`config.mk`:
```
export PLATFORM = asap7
export DESIGN_NAME = alu_sequencer
export DESIGN_NICKNAME = d
export VERILOG_FILES = /design/src/rtl/alu_pkg.sv /design/src/rtl/argon_pkg.sv /design/src/rtl/alu_sequencer.sv
export SDC_FILE = /design/constraint.sdc
export NUM_CORES = 1
export LEC_CHECK = 0
export BUFFER_PORTS_ARGS = -buffer_cell BUFx2_ASAP7_75t_R
export CORE_UTILIZATION = 58
export CORNER = BC
export CTS_CLUSTER_DIAMETER = 5
export CTS_CLUSTER_SIZE = 24
export DETAILED_ROUTE_END_ITERATION = 10
export MAX_ROUTING_LAYER = M5
export PLACE_DENSITY = 0.95
export SYNTH_ARGS = -nofsm -noshare
export SYNTH_HDL_FRONTEND = slang
export SYNTH_SLANG_ARGS = --single-unit
```
`constraint.sdc`:
```
# times in ps, capacitances in fF
create_clock -name i_Clk -period 270 [get_ports i_Clk]
set_input_delay 27 -clock i_Clk [delete_from_list [all_inputs] [get_ports i_Clk]]
set_output_delay 27 -clock i_Clk [all_outputs]
set_load 0.5 [all_outputs]
```
`src/rtl/alu_pkg.sv`:
```
// ALU-side package: opcode encoding and the command sequencer state encoding.
package alu_pkg;

    typedef enum logic [3:0] {
        op_add = 4'd0,
        op_adc = 4'd1,
        op_sub = 4'd2,
        op_sbb = 4'd3,
        op_and = 4'd4,
        op_or  = 4'd5,
        op_xor = 4'd6,
        op_not = 4'd7
    } alu_op_t;

    typedef enum logic [2:0] {
        StIdle,
        StLatchOp,
        StLatchA,
        StLatchB,
        StLatchF,
        StReadY,
        StReadF,
        StResp
    } seq_state_t;

endpackage

```
`src/rtl/argon_pkg.sv`:
```
// Shared bus package for the ALU and its command sequencer.
// Provides the data word width, the ALU bus command encoding and the bit
// positions of the flags word (carry, zero, equal, greater, less, borrow).
package argon_pkg;

    localparam int unsigned WORDSIZE = 16;
    localparam int unsigned CMD_W    = 4;

    typedef logic [WORDSIZE-1:0] word_t;

    typedef enum logic [CMD_W-1:0] {
        com_idle    = 4'd0,
        com_latchA  = 4'd1,
        com_latchB  = 4'd2,
        com_latchF  = 4'd3,
        com_latchOp = 4'd4,
        com_outputY = 4'd5,
        com_outputF = 4'd6
    } command_t;

    // Bit positions inside the flags word
    localparam int unsigned F_CARRY   = 0;
    localparam int unsigned F_ZERO    = 1;
    localparam int unsigned F_EQUAL   = 2;
    localparam int unsigned F_GREATER = 3;
    localparam int unsigned F_LESS    = 4;
    localparam int unsigned F_BORROW  = 5;

endpackage

```
`src/rtl/alu_sequencer.sv`:
```
// alu_sequencer: turns one ALU operation request into the ALU bus command
// sequence (latch op/A/B/optional F, read Y, read F) and returns the captured
// result and flags words on a valid/ready response port.
//
// Ports:
//   i_Clk, i_Reset            clock, synchronous active-high reset
//   i_req_valid/o_req_ready   request handshake (ready only while idle)
//   i_req_op/a/b              opcode and operands
//   i_req_load_f/i_req_flags  optional flags preload before the reads
//   o_rsp_valid/i_rsp_ready   response handshake
//   o_rsp_result/flags/error  ALU Y word, ALU F word, read-back timeout
//   o_bus_command/valid/data  command, write strobe and write data to the ALU
//   i_bus_data/i_bus_valid    combinational ALU read-back
module alu_sequencer #(
    parameter int unsigned WORDSIZE = argon_pkg::WORDSIZE,
    parameter int unsigned CMD_W    = argon_pkg::CMD_W,
    parameter int unsigned TIMEOUT  = 8
) (
    input  logic                i_Clk,
    input  logic                i_Reset,
    input  logic                i_req_valid,
    output logic                o_req_ready,
    input  logic [3:0]          i_req_op,
    input  logic [WORDSIZE-1:0] i_req_a,
    input  logic [WORDSIZE-1:0] i_req_b,
    input  logic                i_req_load_f,
    input  logic [WORDSIZE-1:0] i_req_flags,
    output logic                o_rsp_valid,
    input  logic                i_rsp_ready,
    output logic [WORDSIZE-1:0] o_rsp_result,
    output logic [WORDSIZE-1:0] o_rsp_flags,
    output logic                o_rsp_error,
    output logic [CMD_W-1:0]    o_bus_command,
    output logic                o_bus_valid,
    output logic [WORDSIZE-1:0] o_bus_data,
    input  logic [WORDSIZE-1:0] i_bus_data,
    input  logic                i_bus_valid
);
    import argon_pkg::*;
    import alu_pkg::*;

    localparam int unsigned WAIT_W = $clog2(TIMEOUT + 1);

    seq_state_t          r_state;
    seq_state_t          w_state_next;
    logic [3:0]          r_op;
    logic [WORDSIZE-1:0] r_a;
    logic [WORDSIZE-1:0] r_b;
    logic                r_load_f;
    logic [WORDSIZE-1:0] r_flags;
    logic                r_cache_valid;
    logic [3:0]          r_cache_op;
    logic [WAIT_W-1:0]   r_wait;
    logic [WAIT_W-1:0]   w_wait_next;
    logic                w_timeout;
    logic                w_accept;
    logic [WORDSIZE-1:0] r_result;
    logic [WORDSIZE-1:0] r_rsp_flags;
    logic                r_error;
    command_t            w_cmd;
    logic                w_bus_valid;
    logic [WORDSIZE-1:0] w_bus_data;

    assign w_accept = (r_state == StIdle) && i_req_valid;

    // Next-state logic; the wait counter only survives while a read state holds.
    always_comb begin
        w_state_next = r_state;
        w_wait_next  = '0;
        w_timeout    = 1'b0;
        unique case (r_state)
            StIdle: begin
                if (i_req_valid) begin
                    // Skip the opcode latch when the ALU already holds this opcode
                    w_state_next = (r_cache_valid && (r_cache_op == i_req_op)) ? StLatchA
                                                                               : StLatchOp;
                end
            end
            StLatchOp: w_state_next = StLatchA;
            StLatchA:  w_state_next = StLatchB;
            StLatchB:  w_state_next = r_load_f ? StLatchF : StReadY;
            StLatchF:  w_state_next = StReadY;
            StReadY, StReadF: begin
                if (i_bus_valid) begin
                    w_state_next = (r_state == StReadY) ? StReadF : StResp;
                end else if (r_wait == WAIT_W'(TIMEOUT - 1)) begin
                    w_state_next = StResp;
                    w_timeout    = 1'b1;
                end else begin
                    w_wait_next = r_wait + WAIT_W'(1);
                end
            end
            StResp: begin
                if (i_rsp_ready) begin
                    w_state_next = StIdle;
                end
            end
            default: w_state_next = StIdle;
        endcase
    end

    // Bus drive decoded from the registered state
    always_comb begin
        w_cmd       = com_idle;
        w_bus_valid = 1'b0;
        w_bus_data  = '0;
        case (r_state)
            StLatchOp: begin
                w_cmd       = com_latchOp;
                w_bus_valid = 1'b1;
                w_bus_data  = WORDSIZE'(r_op);
            end
            StLatchA: begin
                w_cmd       = com_latchA;
                w_bus_valid = 1'b1;
                w_bus_data  = r_a;
            end
            StLatchB: begin
                w_cmd       = com_latchB;
                w_bus_valid = 1'b1;
                w_bus_data  = r_b;
            end
            StLatchF: begin
                w_cmd       = com_latchF;
                w_bus_valid = 1'b1;
                w_bus_data  = r_flags;
            end
            StReadY: w_cmd = com_outputY;
            StReadF: w_cmd = com_outputF;
            default: w_cmd = com_idle;
        endcase
    end

    always_ff @(posedge i_Clk) begin
        if (i_Reset) begin
            r_state       <= StIdle;
            r_op          <= '0;
            r_a           <= '0;
            r_b           <= '0;
            r_load_f      <= 1'b0;
            r_flags       <= '0;
            r_cache_valid <= 1'b0;
            r_cache_op    <= '0;
            r_wait        <= '0;
            r_result      <= '0;
            r_rsp_flags   <= '0;
            r_error       <= 1'b0;
        end else begin
            r_state <= w_state_next;
            r_wait  <= w_wait_next;
            if (w_accept) begin
                r_op     <= i_req_op;
                r_a      <= i_req_a;
                r_b      <= i_req_b;
                r_load_f <= i_req_load_f;
                r_flags  <= i_req_flags;
                r_error  <= 1'b0;
            end
            if (r_state == StLatchOp) begin
                r_cache_op    <= r_op;
                r_cache_valid <= 1'b1;
            end
            if ((r_state == StReadY) && i_bus_valid) begin
                r_result <= i_bus_data;
            end
            if ((r_state == StReadF) && i_bus_valid) begin
                r_rsp_flags <= i_bus_data;
            end
            // A missing read-back leaves the ALU state unknown, so drop the cache
            if (w_timeout) begin
                r_result      <= '0;
                r_rsp_flags   <= '0;
                r_error       <= 1'b1;
                r_cache_valid <= 1'b0;
            end
        end
    end

    assign o_req_ready   = (r_state == StIdle);
    assign o_rsp_valid   = (r_state == StResp);
    assign o_rsp_result  = r_result;
    assign o_rsp_flags   = r_rsp_flags;
    assign o_rsp_error   = r_error;
    assign o_bus_command = CMD_W'(w_cmd);
    assign o_bus_valid   = w_bus_valid;
    assign o_bus_data    = w_bus_data;

endmodule

```
Word level (Yosys, flattened, before mapping)
Cells that the tools add are included.
{ "word_totals": {"wordCells": 53, "regBits": 98, "output_inout_bits": 56, "input_bits": 74} }
{ "op_classes": {"bitwise_logic": 1, "eq_ne": 12, "reduce_logical": 11, "muxes": 16, "n_addsub": 1} }
{ "ops": {"columns": ["cell", "n"], "rows": [
  ["case mux 16 bit (4 select lines)", 1],
  ["case mux 3 bit (7 select lines)", 1],
  ["case mux 3 bit (6 select lines)", 1],
  ["equality test 3 bit (second input constant)", 4],
  ["2-to-1 mux 3 bit", 4],
  ["2-to-1 mux 1 bit", 8],
  ["OR reduction 4 bit", 2],
  ["equality test 3 x 2 -> 1 bit (second input constant)", 2],
  ["adder 4 x 1 -> 4 bit (second input constant)", 1],
  ["equality test 4 x 3 -> 1 bit (second input constant)", 1],
  ["equality test 4 bit", 1],
  ["logical AND 1 bit", 4],
  ["OR reduction 2 bit", 2],
  ["equality test 3 x 1 -> 1 bit (second input constant)", 1],
  ["zero test 3 bit", 1],
  ["inequality test 3 bit (second input constant)", 1],
  ["AND reduction 3 bit", 1],
  ["2-to-1 mux 2 bit", 1],
  ["inequality test 2 x 1 -> 1 bit (second input constant)", 1],
  ["inequality test 2 bit (second input constant)", 1],
  ["nonzero test 2 bit", 1],
  ["NOT 1 bit", 1]
]} }

Logic depth before layout (Yosys ltp)
Gate-level depths: netlist of run 1.
{ "depth": {"ltp_word": 5, "ltp_mapped": 8, "mapped_depth_nobuf": 5} }

Worst setup path after synthesis of run 1
No wires, ideal clock.
{ "synth_path": {"path_kind": "reg2reg", "start": "reg r_state[0]", "end": "reg r_rsp_flags[10] (netlist: o_rsp_flags[10])", "n_path_buf": 2, "slack_ps": 90.3, "path_stages_with_launch": 7, "setup_time_ps": 15.2, "required_ps": 254.8, "arrival_time_ps": 164.5, "synth_period_minus_slack_ps": 179.7, "cell_sequence": "DFFHQNx1 -> BUFx6f -> INVx1 -> OR4x1 -> BUFx4f -> NAND2x1 -> OA211x2"} }
{ "synth_between": {"elab_chain_cells": 4, "elab_cells_between_ends": 6, "classes_between": "2 x eq/ne; 1 x mux; 3 x reduce/logical"} }
{ "synth_lines": {"columns": ["element", "line_no", "rtl"], "rows": [
  ["from (decl)", "alu_sequencer.sv:44", "seq_state_t r_state;"],
  ["from (signal assigned)", "alu_sequencer.sv:136", "r_state <= StIdle;"],
  ["from (signal assigned)", "alu_sequencer.sv:149", "r_state <= w_state_next;"],
  ["equality test 3 bit, on equally long branches", "alu_sequencer.sv:71, alu_sequencer.sv:166", null],
  ["OR reduction 2 bit", "alu_sequencer.sv:71", "unique case (r_state)"],
  ["2-to-1 mux 1 bit", "alu_sequencer.sv:71", null],
  ["OR reduction 2 bit (no source line)", null, null],
  ["to (signal assigned)", "alu_sequencer.sv:167", "r_rsp_flags <= i_bus_data;"],
  ["to (decl)", "alu_sequencer.sv:58", "logic [WORDSIZE-1:0] r_rsp_flags;"]
]} }
Several ways; a longest one is shown, not always the timed one.
A chain may end at the register's enable or synchronous reset.

Worst setup path in the final report of run 1
{ "layout_path": {"start": "reg r_state[2]", "end": "out o_bus_data[9]"} }
{ "layout_between": {"elab_chain_cells": 2, "elab_cells_between_ends": 5, "classes_between": "4 x eq/ne; 1 x mux"} }
{ "layout_lines": {"columns": ["element", "line_no", "rtl"], "rows": [
  ["equality test 3 bit, or another cell as far along", "alu_sequencer.sv:107", "case (r_state)"],
  ["case mux 16 bit (4 select lines) *", "alu_sequencer.sv:107", null],
  ["to (decl)", "alu_sequencer.sv:35", "output logic [WORDSIZE-1:0] o_bus_data,"]
]} }
Mark *: on every way between the ends. The rest lies on a longest branch, timed or not.

==> results, run 1 <==
- The run finished with clean final reports.
- The floorplan step set the die width to between 10 and 15 µm.
- The post-synthesis cell type with the largest combined area is DFFHQNx1_ASAP7_75t_R.
- The fraction of layout instances using a drive strength above 1 is between 50% and 60%.
- The diode insertion count for antenna repair is 0.
- The layout has 402 filler cells.
- The number of rows in the core area is 38.
- The root buffer cell is BUFx2_ASAP7_75t_R.
- The worst hold path begins at i_req_a[9].
- The congestion estimate from routability-driven global placement came to around 0.63.
- When the netlist entered floorplanning its net count stood at 548.
- For the worst setup path, the data arrival time is 229 ps.
- The cell with the most instances after synthesis is DFFHQNx1_ASAP7_75t_R.
- TritonCTS built the clock tree.
- The time the final worst path needs with I/O delays and setup is roughly 260 ps.
- Summing the areas of all compound-gate instances in the mapped netlist gives between 20% and 30% of the synthesized area.
- The switching component of the power is between 0.7 and 0.8 mW.
- The violation count after the first detailed-route iteration is 161.
- During I/O placement, the number of pins put on the boundary was between 100 and 150.
- For this design the ratio of total power to cell area is 26200 mW/mm².
- The number of cells on the worst hold path is 3.
- The placed instances occupy a cell area of roughly 73 µm².
- In this run the vertical extent of the chip is between 10 and 15 µm.
- The final layout contains about 740 nets.
- The clock transition at the registers of the reported paths is 38 ps.
- The routed design has 1510 µm of wire.
- Summed over all cells, the static leakage comes to between 40 and 50 nW.
- For this run, design rule violations remaining after detail routing come to 0.
- In the global route stage, overall resource usage came out at 15.1%.
- Dividing the detail-routed wire length by the instance count gives roughly 2.0 µm.
- At the pin with the least slew margin, the transition time is about 100 ps.
- In this run the tightest slew margin relative to its limit is ~69%.
- The origin of the critical flop-to-flop path is r_state[2].
- The logic gate share of total power is roughly 43%.
- The worst path uses a little over nine tenths of the clock period.
- Once routing completed, OpenROAD measured the worst setup slack at 13.9 ps.
- The placeable core area is roughly 110 µm².
- The synthesized design devotes to its leading area cell type 44.3% of total area.
- Dividing the detail-routed via count by the number of cells gives between 6 and 7.
- The number of standard cells after synthesis is around 470.
- The count of cells along the worst register-to-register path is 6.
- The remaining global-route overflow is 0.
- In the synthesized netlist, the cells that appear most often are 98 x DFFHQNx1_ASAP7_75t_R, 95 x OA211x2_ASAP7_75t_R, 91 x NAND2x1_ASAP7_75t_R.
- The TritonCTS buffer count is 9.
- The initial core utilization is ~60%.
- Net switching is 34.8% of the power.
- The post-layout total power is approximately 2.1 mW.
- The simple-gate portion of the synthesized area is between 10% and 20%.
- The highest attainable clock frequency is between 3000 and 4000 MHz.
- The number of buffers between clock root and the deepest sink is 2.
- The first global-routing pass estimated around 2400 µm of wire.
- The critical register-to-register path endpoint is o_rsp_result[14].
- OpenSTA, run right after detailed placement, puts the worst setup slack at approximately 44 ps.
- The finished layout cell area is 81.2 µm².
- The number of iterations in the first detailed-routing pass is 4.
- Each instance of the synthesized netlist takes up on average roughly 0.14 µm².
- The setup TNS is 0 ps.
- The number of global-route vias before repair was just under 5000.
- The worst-path cell with the longest stage delay is DFFHQNx2_ASAP7_75t_R.
- The number of storage elements in the synthesis netlist is between 90 and 100.
- The synthesized netlist occupies a cell area of ~65 µm².
- In this run the register-to-register setup slack is 41 ps.
- STA classifies the critical path endpoint as an output pin.
- After synthesis, the cell types taking the most area are DFFHQNx1_ASAP7_75t_R 44%, OA211x2_ASAP7_75t_R 17%, NAND2x1_ASAP7_75t_R 12%.
- The number of synthesis warnings is 1.
- The setup clock skew after layout is approximately 4.7 ps.
- For this run, the register share of the synthesized area comes to 44.3%.
- The critical path start-end classification is flip-flop to output pin.
- Setup repair after global routing left no endpoint under its margin.
- The final setup violation count is 0.
- The most used flip-flop cell after synthesis is DFFHQNx1_ASAP7_75t_R.
- The largest family of logic cells by synthesized area is compound AO/OA/AOI/OAI gates.
- The kind of path behind the tightest hold check is primary input to flip-flop.
- The sequential fraction of design power is roughly 41%.
- The pin count of the biggest net entering global routing is slightly above 60.
- The worst setup path is launched from a flip-flop.
- The xor/xnor share of the synthesized area is less than 1%.
- The total die area is about 160 µm².
- The area growth from synthesis to layout is 25.9%.
- The synthesized netlist devotes 0% of its cell area to adder and majority cells.
- The required time at the endpoint of the critical path is approximately 240 ps.
- Buffers placed on the I/O ports in this run total between 100 and 150.
- The internal power consumption is around 1.4 mW.
- The post-detailed-placement half-perimeter wirelength is ~980 µm.
- The latest clock arrival within the worst-skew pair is 52 ps.
- The final max-slew violation count is 0.
- Counting every sink on the clock net gives around 100.
- The worst-case IR drop observed on VDD is 0.00968 V.
- The largest single stage delay on the critical path is approximately 65 ps.
- The routed layout has 5170 vias.
- The number of max-cap violations is 0.
- The largest fanout on the critical path is 11.
- The number of levels the H-tree was split into is 3.
- The worst hold path terminates at r_a[9].
- The residual antenna-violating net count after detailed routing is 0.
- The total count of hold-check failures in the final report is 0.
- The count of cell types in the netlist is 31.
- Counting flops with an async set or reset pin after synthesis yields a share of 0%.
- Traced cell by cell, the critical path runs through OR3x1, BUFx3, OAI22x1, BUFx2.
- The clock network accounts for around 17% of the total power.
-- registers in the layout (all words and copies together), names as in the netlist, 3 cells and up --
signal	cells
r_b	16
r_op	4
o_rsp_result	16
r_state	3
r_a	16
r_wait	4
r_flags	16
r_cache_op	4
o_rsp_flags	16
-- how the worst max path moves through the flow --
stage | from | end
floorplan | r_state[0] | o_rsp_flags[10]
global placement | r_state[0] | o_bus_data[3]
detailed placement | r_state[1] | o_bus_data[9]
CTS | r_state[2] | o_bus_data[9]
global route | r_state[2] | o_bus_data[4]
finish | r_state[2] | o_bus_data[9]
-- worst max-delay path: cells and delay by family (launching register included) --
kind,cells,cell delay (ps)
buffers and inverters,2,50
and+or+nand+nor,1,45
AOI/OAI and AO/OA,1,15
DFF,1,65
-- per-stage QoR --
step | utilization (%) | hold slack (ps) | instances
after floorplan | - | 22.3 | 474
after global placement | 68.3 | 40.6 | 650
after detailed placement | 68.3 | 40.7 | 650
after CTS | 75.5 | 3.47 | 742
after global routing | 75.6 | 0.805 | 742
final | 75.6 | 3.37 | 742
-- power by group through the flow --
stage	registers (mW)	logic [mW]	clock network, mW
after floorplan	0.872	0.755	0
after global placement	0.902	0.820	0
after detailed placement	0.904	0.832	0
after CTS	0.867	0.888	0.351
after global routing	0.878	0.939	0.367
final	0.871	0.909	0.351
-- layout by cell type (no fill, tap or decap), drive strengths merged --
cell       n
DFFHQN    98
OAI22     16
OR2        1
OA211     95
NOR3       3
BUF      228
AO22       1
OAI21      2
NAND2     93
NOR2       6
AO211      1
TIELO      1
XOR2       1
AO21      28
INV       53
AOI22      1
OA21       2
OR3        4
AND3       5
AO221      2
OR4        2
AOI211     2
CKINVDC    1
XNOR2      2
AND2      18
-- cell families after synthesis --
family,after synthesis
AOI/OAI and AO/OA,150
and+or+nand+nor,132
DFF,98
buffers and inverters,90
xor gates and xnor gates,3
other,1
-- repair_timing --
action | in CTS | in global routing
hold buffers | 74 | 0
endpoints found under the hold margin | 87 | 0
setup buffers | 2 | 0
endpoints found under the setup margin | 15 | 2
gates resized for setup | 2 | 2
-- layer usage --
| layer | wire [µm] | up-vias | global-route usage (%) |
|---|---|---|---|
| M2 | 524 | 2657 | 25.7 |
| M5 | 87 | 0 | 5.09 |
| M4 | 150 | 86 | 2.73 |
| M1 | - | 1992 | - |
| M6 | 0 | 0 | - |
| M3 | 752 | 435 | 23.3 |
| M7 | 0 | - | - |
-- cell type report --
cell class | instances | area [µm²] | share of cell area (%)
clock inverters | 3 | 0.496 | 0.610
well taps | 76 | 2.22 | 2.73
inverters | 51 | 2.23 | 2.75
flip-flops and latches | 98 | 28.6 | 35.2
multi-input cells | 285 | 30.0 | 36.9
tie cells | 1 | 0.0437 | 0.0539
repair buffers | 215 | 16.0 | 19.7
clock buffers | 13 | 1.63 | 2.01
Note: power is estimated with default switching activity, not from simulation.
==> run 2, diff against run 1 <==
CELL_PAD_IN_SITES_DETAIL_PLACEMENT = 1   (was not set)
CELL_PAD_IN_SITES_GLOBAL_PLACEMENT = 2   (was not set)
CORE_UTILIZATION = 37   (was 58)
HOLD_SLACK_MARGIN = 2.0   (was not set)
==> run 2 against run 1 <==
Against the previous run: utilization is 27 points lower; largest cell class unchanged; critical endpoint is now o_bus_data[8]; largest power group unchanged; final area is 1.5% higher; global-route usage is 4.2 points lower; cell count is 3.9% higher; die area is 47% higher; non-clock buffer count is 9 higher; first-iteration DRC count is 12% lower; register-to-register slack better by 20 ps; critical path type unchanged; hold slack better by 2.8 ps.
==> results, run 2 (synthesis results as in run 1) <==
- The flow ran to the end, and the final reports show no timing, DRC or antenna violations.
- The total wire length came to 1610 µm (+6.3%).
- The TritonCTS buffer count is 9 (unchanged).
- The diode insertion count for antenna repair is 0 (unchanged).
- The count of cells along the worst register-to-register path is 6 (unchanged).
- TritonCTS built the clock tree.
- The highest attainable clock frequency is 3950 MHz (+1.3%).
- The required time at the endpoint of the critical path is 243 ps (about the same).
- The slowest stage of the critical path belongs to the cell DFFHQNx2_ASAP7_75t_R.
- The number of nets in the layout came to 744 (+1.2%).
- The most common library cell in the layout ignoring fill and taps is BUFx2_ASAP7_75t_R.
- The relative max-transition margin is 75.8% (+7.2 points).
- The kind of cell adding the most delay to the critical path is buffers and inverters.
- The vertical extent of the die is 15.2 µm (+21%).
- The slew at the pin closest to its max-slew limit is 77.4 ps (-23.0 ps).
- The number of global-route vias before repair is 5039 (+2.4%).
- The placeable core area came to 171 µm² (+59%).
- The post-placement worst setup slack came to 49.5 ps (+5.14 ps).
- The final max-slew violation count is 0 (unchanged).
- The number of I/O pins was 130 (unchanged).
- The post-detailed-route DRC marker count is 0 (unchanged).
- The worst path buffer plus inverter count is 3 (+1).
- The count of port buffers added during placement is 128 (unchanged).
- The final period utilization was 93.7% (-1.2 points).
- The remaining global-route overflow is 0 (unchanged).
- The via count of the routed design came to 5122 (-0.93%).
- The number of cells on the worst hold path is 3 (unchanged).
- The register-to-register path setup slack was 60 ps (+20 ps).
- The tree is rooted in a BUFx4_ASAP7_75t_R.
- The largest fanout on the critical path came to 10 (-1).
- The highest cell delay on the worst timing path is 55 ps (-10 ps).
- The global-route wire length before repair is 2480 µm (+2.8%).
- The clock transition at the registers of the reported paths was 23 ps (-14 ps).
- The total die area is 231 µm² (+47%).
- The post-detailed-placement half-perimeter wirelength is 1160 µm (+18%).
- The setup clock skew after layout was 3.49 ps (-1.26 ps).
- The time the final worst path needs with I/O delays and setup is 253 ps (-3.18 ps).
- The peak ir drop on the vdd network is 0.00654 V (-32%).
- The number of iterations in the first detailed-routing pass came to 4 (unchanged).
- STA classifies the critical path endpoint as an output pin.
- The number of rows in the core area is 48 (+26%).
- The sum of M3 wire segment lengths after detailed routing was 762 µm (+1.3%).
- Setup repair after global routing left no endpoint under its margin.
- The horizontal extent of the die is 15.2 µm (+21%).
- The critical path is of the flip-flop to output pin type.
- The detailed-route wire length per cell is 2.09 µm (+2.3%).
- The number of levels the H-tree was split into came to 3 (unchanged).
- The total number of cells along the worst setup path is 5 (+1).
- The signal on the critical path passes through INVx1, OR3x1, BUFx6f, OAI22x1, BUFx2.
- The routability-driven placement congestion ratio is 0.625 (-0.43%).
- The synthesis-to-finish area growth is 27.7%.
- The latest clock arrival within the worst-skew pair is 49 ps (-3 ps).
- The wire length on M2 is 648 µm (+24%).
- The critical path startpoint category is a flip-flop.
- The minimum setup slack in the final design is 17.1 ps (+3.18 ps).
- The violation count after the first detailed-route iteration came to 142 (-12%).
- The worst endpoint data arrival time was 226 ps (-3 ps).
- The total count of hold-check failures in the final report came to 0 (unchanged).
- The library cells used most frequently in the layout, excluding fill and tap cells, are 205 x BUFx2_ASAP7_75t_R, 96 x DFFHQNx1_ASAP7_75t_R, 95 x OA211x2_ASAP7_75t_R.
- The fraction of layout instances using a drive strength above 1 was 54.4% (+0.62 points).
- The power density of the placed cells is 25700 mW/mm² (-2.2%).
- In this run the worst hold path is classified as primary input to flip-flop.
- The residual antenna-violating net count after detailed routing came to 0 (unchanged).
- The initial core utilization was 37.8% (-22 points).
- The average vias per placed instance is 6.64 (-4.7%).
- The final setup violation count is 0 (unchanged).
- The routed length on M4 was 118 µm (-21%).
- The number of clock sinks was 98 (unchanged).
- The leakage power figure came to 50.7 nW (+1.5%).
- The number of buffers between clock root and the deepest sink is 2 (unchanged).
- The pin count of the biggest net entering global routing came to 35 (-43%).
- The aggregate global-route resource usage was 11.0% (-4.2 points).
- The number of max-cap violations is 0 (unchanged).
- The setup TNS is 0 ps (unchanged).
run 2: cell count changes in the layout (fill, tap and decap cells not counted), sizes merged:
cell	change
BUF	+8
INV	+1
run 2: layout make-up:
type / count / area (µm²)
Fill cell: 1148 / 88.4
Multi-Input combinational cell: 285 / 30.0
Sequential cell: 98 / 28.6
Timing Repair Buffer: 224 / 16.8
Tap cell: 96 / 2.80
Inverter: 51 / 2.25
Clock buffer: 12 / 1.30
Clock inverter: 4 / 0.612
Tie cell: 1 / 0.0437
run 2: final timing paths:
path | start | to
max reg2reg | r_state[2] | o_rsp_flags[11]
min | i_req_flags[11] | r_flags[11]
max | r_state[0] | o_bus_data[8]
min reg2reg | r_cache_valid | r_cache_valid
run 2: metal layers:
layer  GRT usage, %  vias to the layer above  part of all wire (%)
M7                -                        -                     0
M6                -                        0                     0
M5             3.24                        0                   5.0
M4             2.59                       81                   7.3
M3             16.5                      247                    47
M2             18.8                     2784                    40
M1                -                     2010                     -
run 2: per-stage QoR:
step	utilization [%]	std cells	cell area (µm²)	total power, mW	hold slack, ps
after floorplan	-	474	64.5	1.63	22.3
after global placement	43.7	677	74.7	1.75	41.5
after detailed placement	43.7	677	74.7	1.77	41.0
after CTS	48.1	767	82.1	2.10	4.56
after global routing	48.3	771	82.4	2.18	2.42
final	48.3	771	82.4	2.12	6.19
run 2: power by group:
| part | switching, mW | internal (mW) |
|---|---|---|
| Sequential | 0.111 | 0.766 |
| Combinational | 0.440 | 0.475 |
| Clock | 0.196 | 0.127 |
run 2: what timing repair did:
item | in CTS | in global routing
setup buffers | 0 | 3
hold buffers | 74 | 1
endpoints found under the hold margin | 87 | 1
endpoints found under the setup margin | 10 | 9
resized for setup | 3 | 1
run 2: worst register-to-register path: stages (launching register included):
cell	delay, ps
DFFHQNx1_ASAP7_75t_R	41
BUFx3_ASAP7_75t_R	24
OR2x2_ASAP7_75t_R	23
NOR2x1_ASAP7_75t_R	10
AND3x2_ASAP7_75t_R	28
NOR2x2_ASAP7_75t_R	29
OA211x2_ASAP7_75t_R	52
==> run 3, diff against run 2 <==
ABC_AREA = 1   (was not set)
==> run 3 against run 2 <==
Against the previous run: non-clock buffer count is 30 lower; wire length is 5.1% higher; clock skew is 0.10 ps lower; first-iteration DRC count is 2.8% higher; sequential power is 2.5% higher; combinational power is 12% lower; utilization is 1.7 points lower; synthesized cell count is 16% higher; sequential cell count stayed put; via count is 0.78% higher; critical endpoint is now o_bus_valid.
==> results, run 3 <==
- The flow ran to the end, and the final reports show no timing, DRC or antenna violations.
- The total count of hold-check failures in the final report came to 0 (unchanged).
- The area share of the largest cell type after synthesis is 40.5% (-3.8 points).
- The peak ir drop on the vdd network came to 0.00734 V (+12%).
- The violation count after the first detailed-route iteration is 146 (+2.8%).
- The worst endpoint data arrival time is 234 ps (+8 ps).
- The net count after synthesis is 626 (+14%).
- The fraction of layout instances using a drive strength above 1 was 45.0% (-9.4 points).
- The number of clock sinks is 98 (unchanged).
- The aggregate global-route resource usage came to 10.9% (-0.089 points).
- The relative max-transition margin was 63.0% (-13 points).
- The setup TNS is 0 ps (unchanged).
- The post-detailed-placement half-perimeter wirelength is 1210 µm (+4.7%).
- The time the final worst path needs with I/O delays and setup is 261 ps (+7.68 ps).
- The number of levels the H-tree was split into is 3 (unchanged).
- The leakage power figure is 55.1 nW (+8.7%).
- The final period utilization is 96.5% (+2.8 points).
- The number of synthesis warnings is 1 (unchanged).
- Setup repair after global routing left no endpoint under its margin.
- The highest attainable clock frequency was 3840 MHz (-2.9%).
- The total die area is 250 µm² (+8.2%).
- The average vias per placed instance is 6.23 (-6.3%).
- Ranked by total cell area, the synthesized netlist is headed by DFFHQNx1_ASAP7_75t_R 40%, NOR2x1_ASAP7_75t_R 9.3%, OA211x2_ASAP7_75t_R 8.8%.
- The number of global-route vias before repair is 5174 (+2.7%).
- The residual antenna-violating net count after detailed routing is 0 (unchanged).
- The total wire length was 1690 µm (+5.1%).
- The initial core utilization is 38.0% (+0.22 points).
- The wire length on M2 is 666 µm (+2.8%).
- The category of the worst setup path capture point is an output pin.
- The number of buffers between clock root and the deepest sink was 2 (unchanged).
- The sum of M3 wire segment lengths after detailed routing came to 781 µm (+2.5%).
- TritonCTS built the clock tree.
- The number of standard cells after synthesis came to 552 (+16%).
- The TritonCTS buffer count was 9 (unchanged).
- The finished layout cell area came to 86.5 µm² (+5.0%).
- The pin count of the biggest net entering global routing was 56 (+60%).
- The critical path start-end classification is flip-flop to output pin.
- The diode insertion count for antenna repair is 0 (unchanged).
- The global-route wire length before repair was 2640 µm (+6.3%).
- The count of port buffers added during placement is 128 (unchanged).
- The number of cells on the worst hold path came to 3 (unchanged).
- The count of cell types in the netlist was 33 (+6.5%).
- The area of the mapped netlist is 70.6 µm² (+9.5%).
- The remaining global-route overflow was 0 (unchanged).
- The final setup violation count is 0 (unchanged).
- The post-synthesis area per instance is 0.128 µm² (-6.0%).
- Among all flip-flop cells after synthesis, the most frequent one is DFFHQNx1_ASAP7_75t_R.
- The vertical extent of the die is 15.8 µm (+4.0%).
- The post-layout total power is 2.05 mW (-3.3%).
- The routed length on M4 was 190 µm (+61%).
- The largest fanout on the critical path is 13 (+3).
- The routability-driven placement congestion ratio was 0.650 (+3.9%).
- The detailed-route wire length per cell was 2.04 µm (-2.3%).
- CTS placed an instance of BUFx4_ASAP7_75t_R at the clock tree root.
- The sequential cell area fraction in the yosys report is 40.5% (-3.8 points).
- In the layout the commonest cells are 187 x BUFx2_ASAP7_75t_R, 95 x DFFHQNx1_ASAP7_75t_R, 91 x INVx1_ASAP7_75t_R.
- The clock transition at the registers of the reported paths was 22 ps (-2 ps).
- The number of I/O pins is 130 (unchanged).
- The setup clock skew after layout is 3.39 ps (-0.102 ps).
- The cell with the most instances after synthesis is DFFHQNx1_ASAP7_75t_R.
- The latest clock arrival within the worst-skew pair is 49 ps (about the same).
- The power density of the placed cells was 23700 mW/mm² (-7.8%).
- The share of synthesized registers carrying an async set or reset is 0% (unchanged).
- The count of cells along the worst register-to-register path is 6 (unchanged).
- The horizontal extent of the die is 15.8 µm (+4.0%).
- The placeable core area is 186 µm² (+8.9%).
- The critical path startpoint category is a flip-flop.
- The slew at the pin closest to its max-slew limit is 119 ps (+41.1 ps).
- The number of nets in the layout is 798 (+7.3%).
- The number of rows in the core area is 50 (+4.2%).
- The post-synthesis cell type with the largest combined area is DFFHQNx1_ASAP7_75t_R.
- The number of iterations in the first detailed-routing pass is 4 (unchanged).
- The synthesis-to-finish area growth is 22.4%.
- The min-delay analysis places its worst path in the category primary input to flip-flop.
- After synthesis, the most frequently instantiated cells are 98 x DFFHQNx1_ASAP7_75t_R, 92 x INVx1_ASAP7_75t_R, 75 x NOR2x1_ASAP7_75t_R.
- The required time at the endpoint of the critical path was 243 ps (about the same).
- The via count of the routed design was 5162 (+0.78%).
- The post-place instance area is 80.3 µm² (+7.6%).
- The number of inserted filler cells in the final layout is 1275 (+11%).
- The post-detailed-route DRC marker count is 0 (unchanged).
- The final max-slew violation count is 0 (unchanged).
- The worst hold-check slack came to 5.20 ps (-0.983 ps).
- The number of max-cap violations is 0 (unchanged).
- The number of storage elements in the synthesis netlist is 98 (unchanged).
- Leaving out fill and tap cells, the most frequent cell in the layout is BUFx2_ASAP7_75t_R.
run 3: changes by cell type in the layout (fill, tap and decap cells not counted), sizes merged, moves of 16 or more:
cell and delta:
NAND2 -23, OA211 -42, NOR2 +72, OAI22 -16
BUF -28, INV +43
run 3: metal layers:
| layer | part of all wire [%] | GRT usage [%] |
|---|---|---|
| M7 | 0 | - |
| M6 | 0 | - |
| M5 | 3.1 | 2.23 |
| M4 | 11 | 3.75 |
| M3 | 46 | 16.2 |
| M2 | 39 | 18.6 |
run 3: power breakdown:
part	switching (mW)	leakage, nW	internal [mW]
combinational	0.416	37.5	0.393
clock	0.189	1.45	0.150
sequential	0.120	16.1	0.778
run 3: cells by family (layout without fill, tap and decap cells):
kind of cell           count (synthesis)  count (layout)  synth area share, %
buffers and inverters                128             305                 11.0
flip-flops                            98              98                 40.5
XOR/XNOR                               8               8                 1.82
other                                  1               1               0.0619
AND/OR/NAND/NOR                      202             202                 28.7
AO/OA/AOI/OAI                        115             115                 17.9
run 3: final timing paths:
kind / slack (ps) / endpoint / from
setup / recovery: 9 / o_bus_valid / r_state[0]
hold reg to reg: 44 / r_wait[3] / r_wait[3]
hold / removal: 5 / r_state[2] / i_req_valid
setup reg to reg: 55 / o_rsp_flags[1] / r_state[2]
run 3: layout make-up:
class / count / area, µm² / share of cell area [%]
Tap cell: 100 / 2.92 / 3.37
Tie cell: 1 / 0.0437 / 0.0506
Multi-Input combinational cell: 325 / 34.2 / 39.6
Inverter: 95 / 4.34 / 5.02
Timing Repair Buffer: 194 / 14.5 / 16.8
Sequential cell: 98 / 28.6 / 33.1
Clock inverter: 2 / 0.219 / 0.253
Clock buffer: 14 / 1.60 / 1.85
run 3: through the flow:
stage / worst slack, ps / utilization (%) / cells
after floorplan: 70.9 / - / 552
after global placement: 47.2 / 43.2 / 755
after detailed placement: 41.6 / 43.2 / 755
after CTS: 4.23 / 46.3 / 825
after global routing: 0.0777 / 46.5 / 829
final: 9.39 / 46.5 / 829
run 3: worst max-delay path: stages, from the launching register on:
cell and delay (ps):
DFFHQNx2_ASAP7_75t_R 57, INVx2_ASAP7_75t_R 15, NOR2x1_ASAP7_75t_R 17, NAND2x2_ASAP7_75t_R 22
INVx2_ASAP7_75t_R 22, OR4x1_ASAP7_75t_R 30, BUFx2_ASAP7_75t_R 14
run 3: what timing repair did:
item                       4_1_cts  5_1_grt
pin swaps                        0        0
gates cloned                     0        0
resized for setup                4        1
hold endpoints to repair        56        2
setup buffers                    0        2
setup endpoints to repair       18        9
hold buffers                    54        2
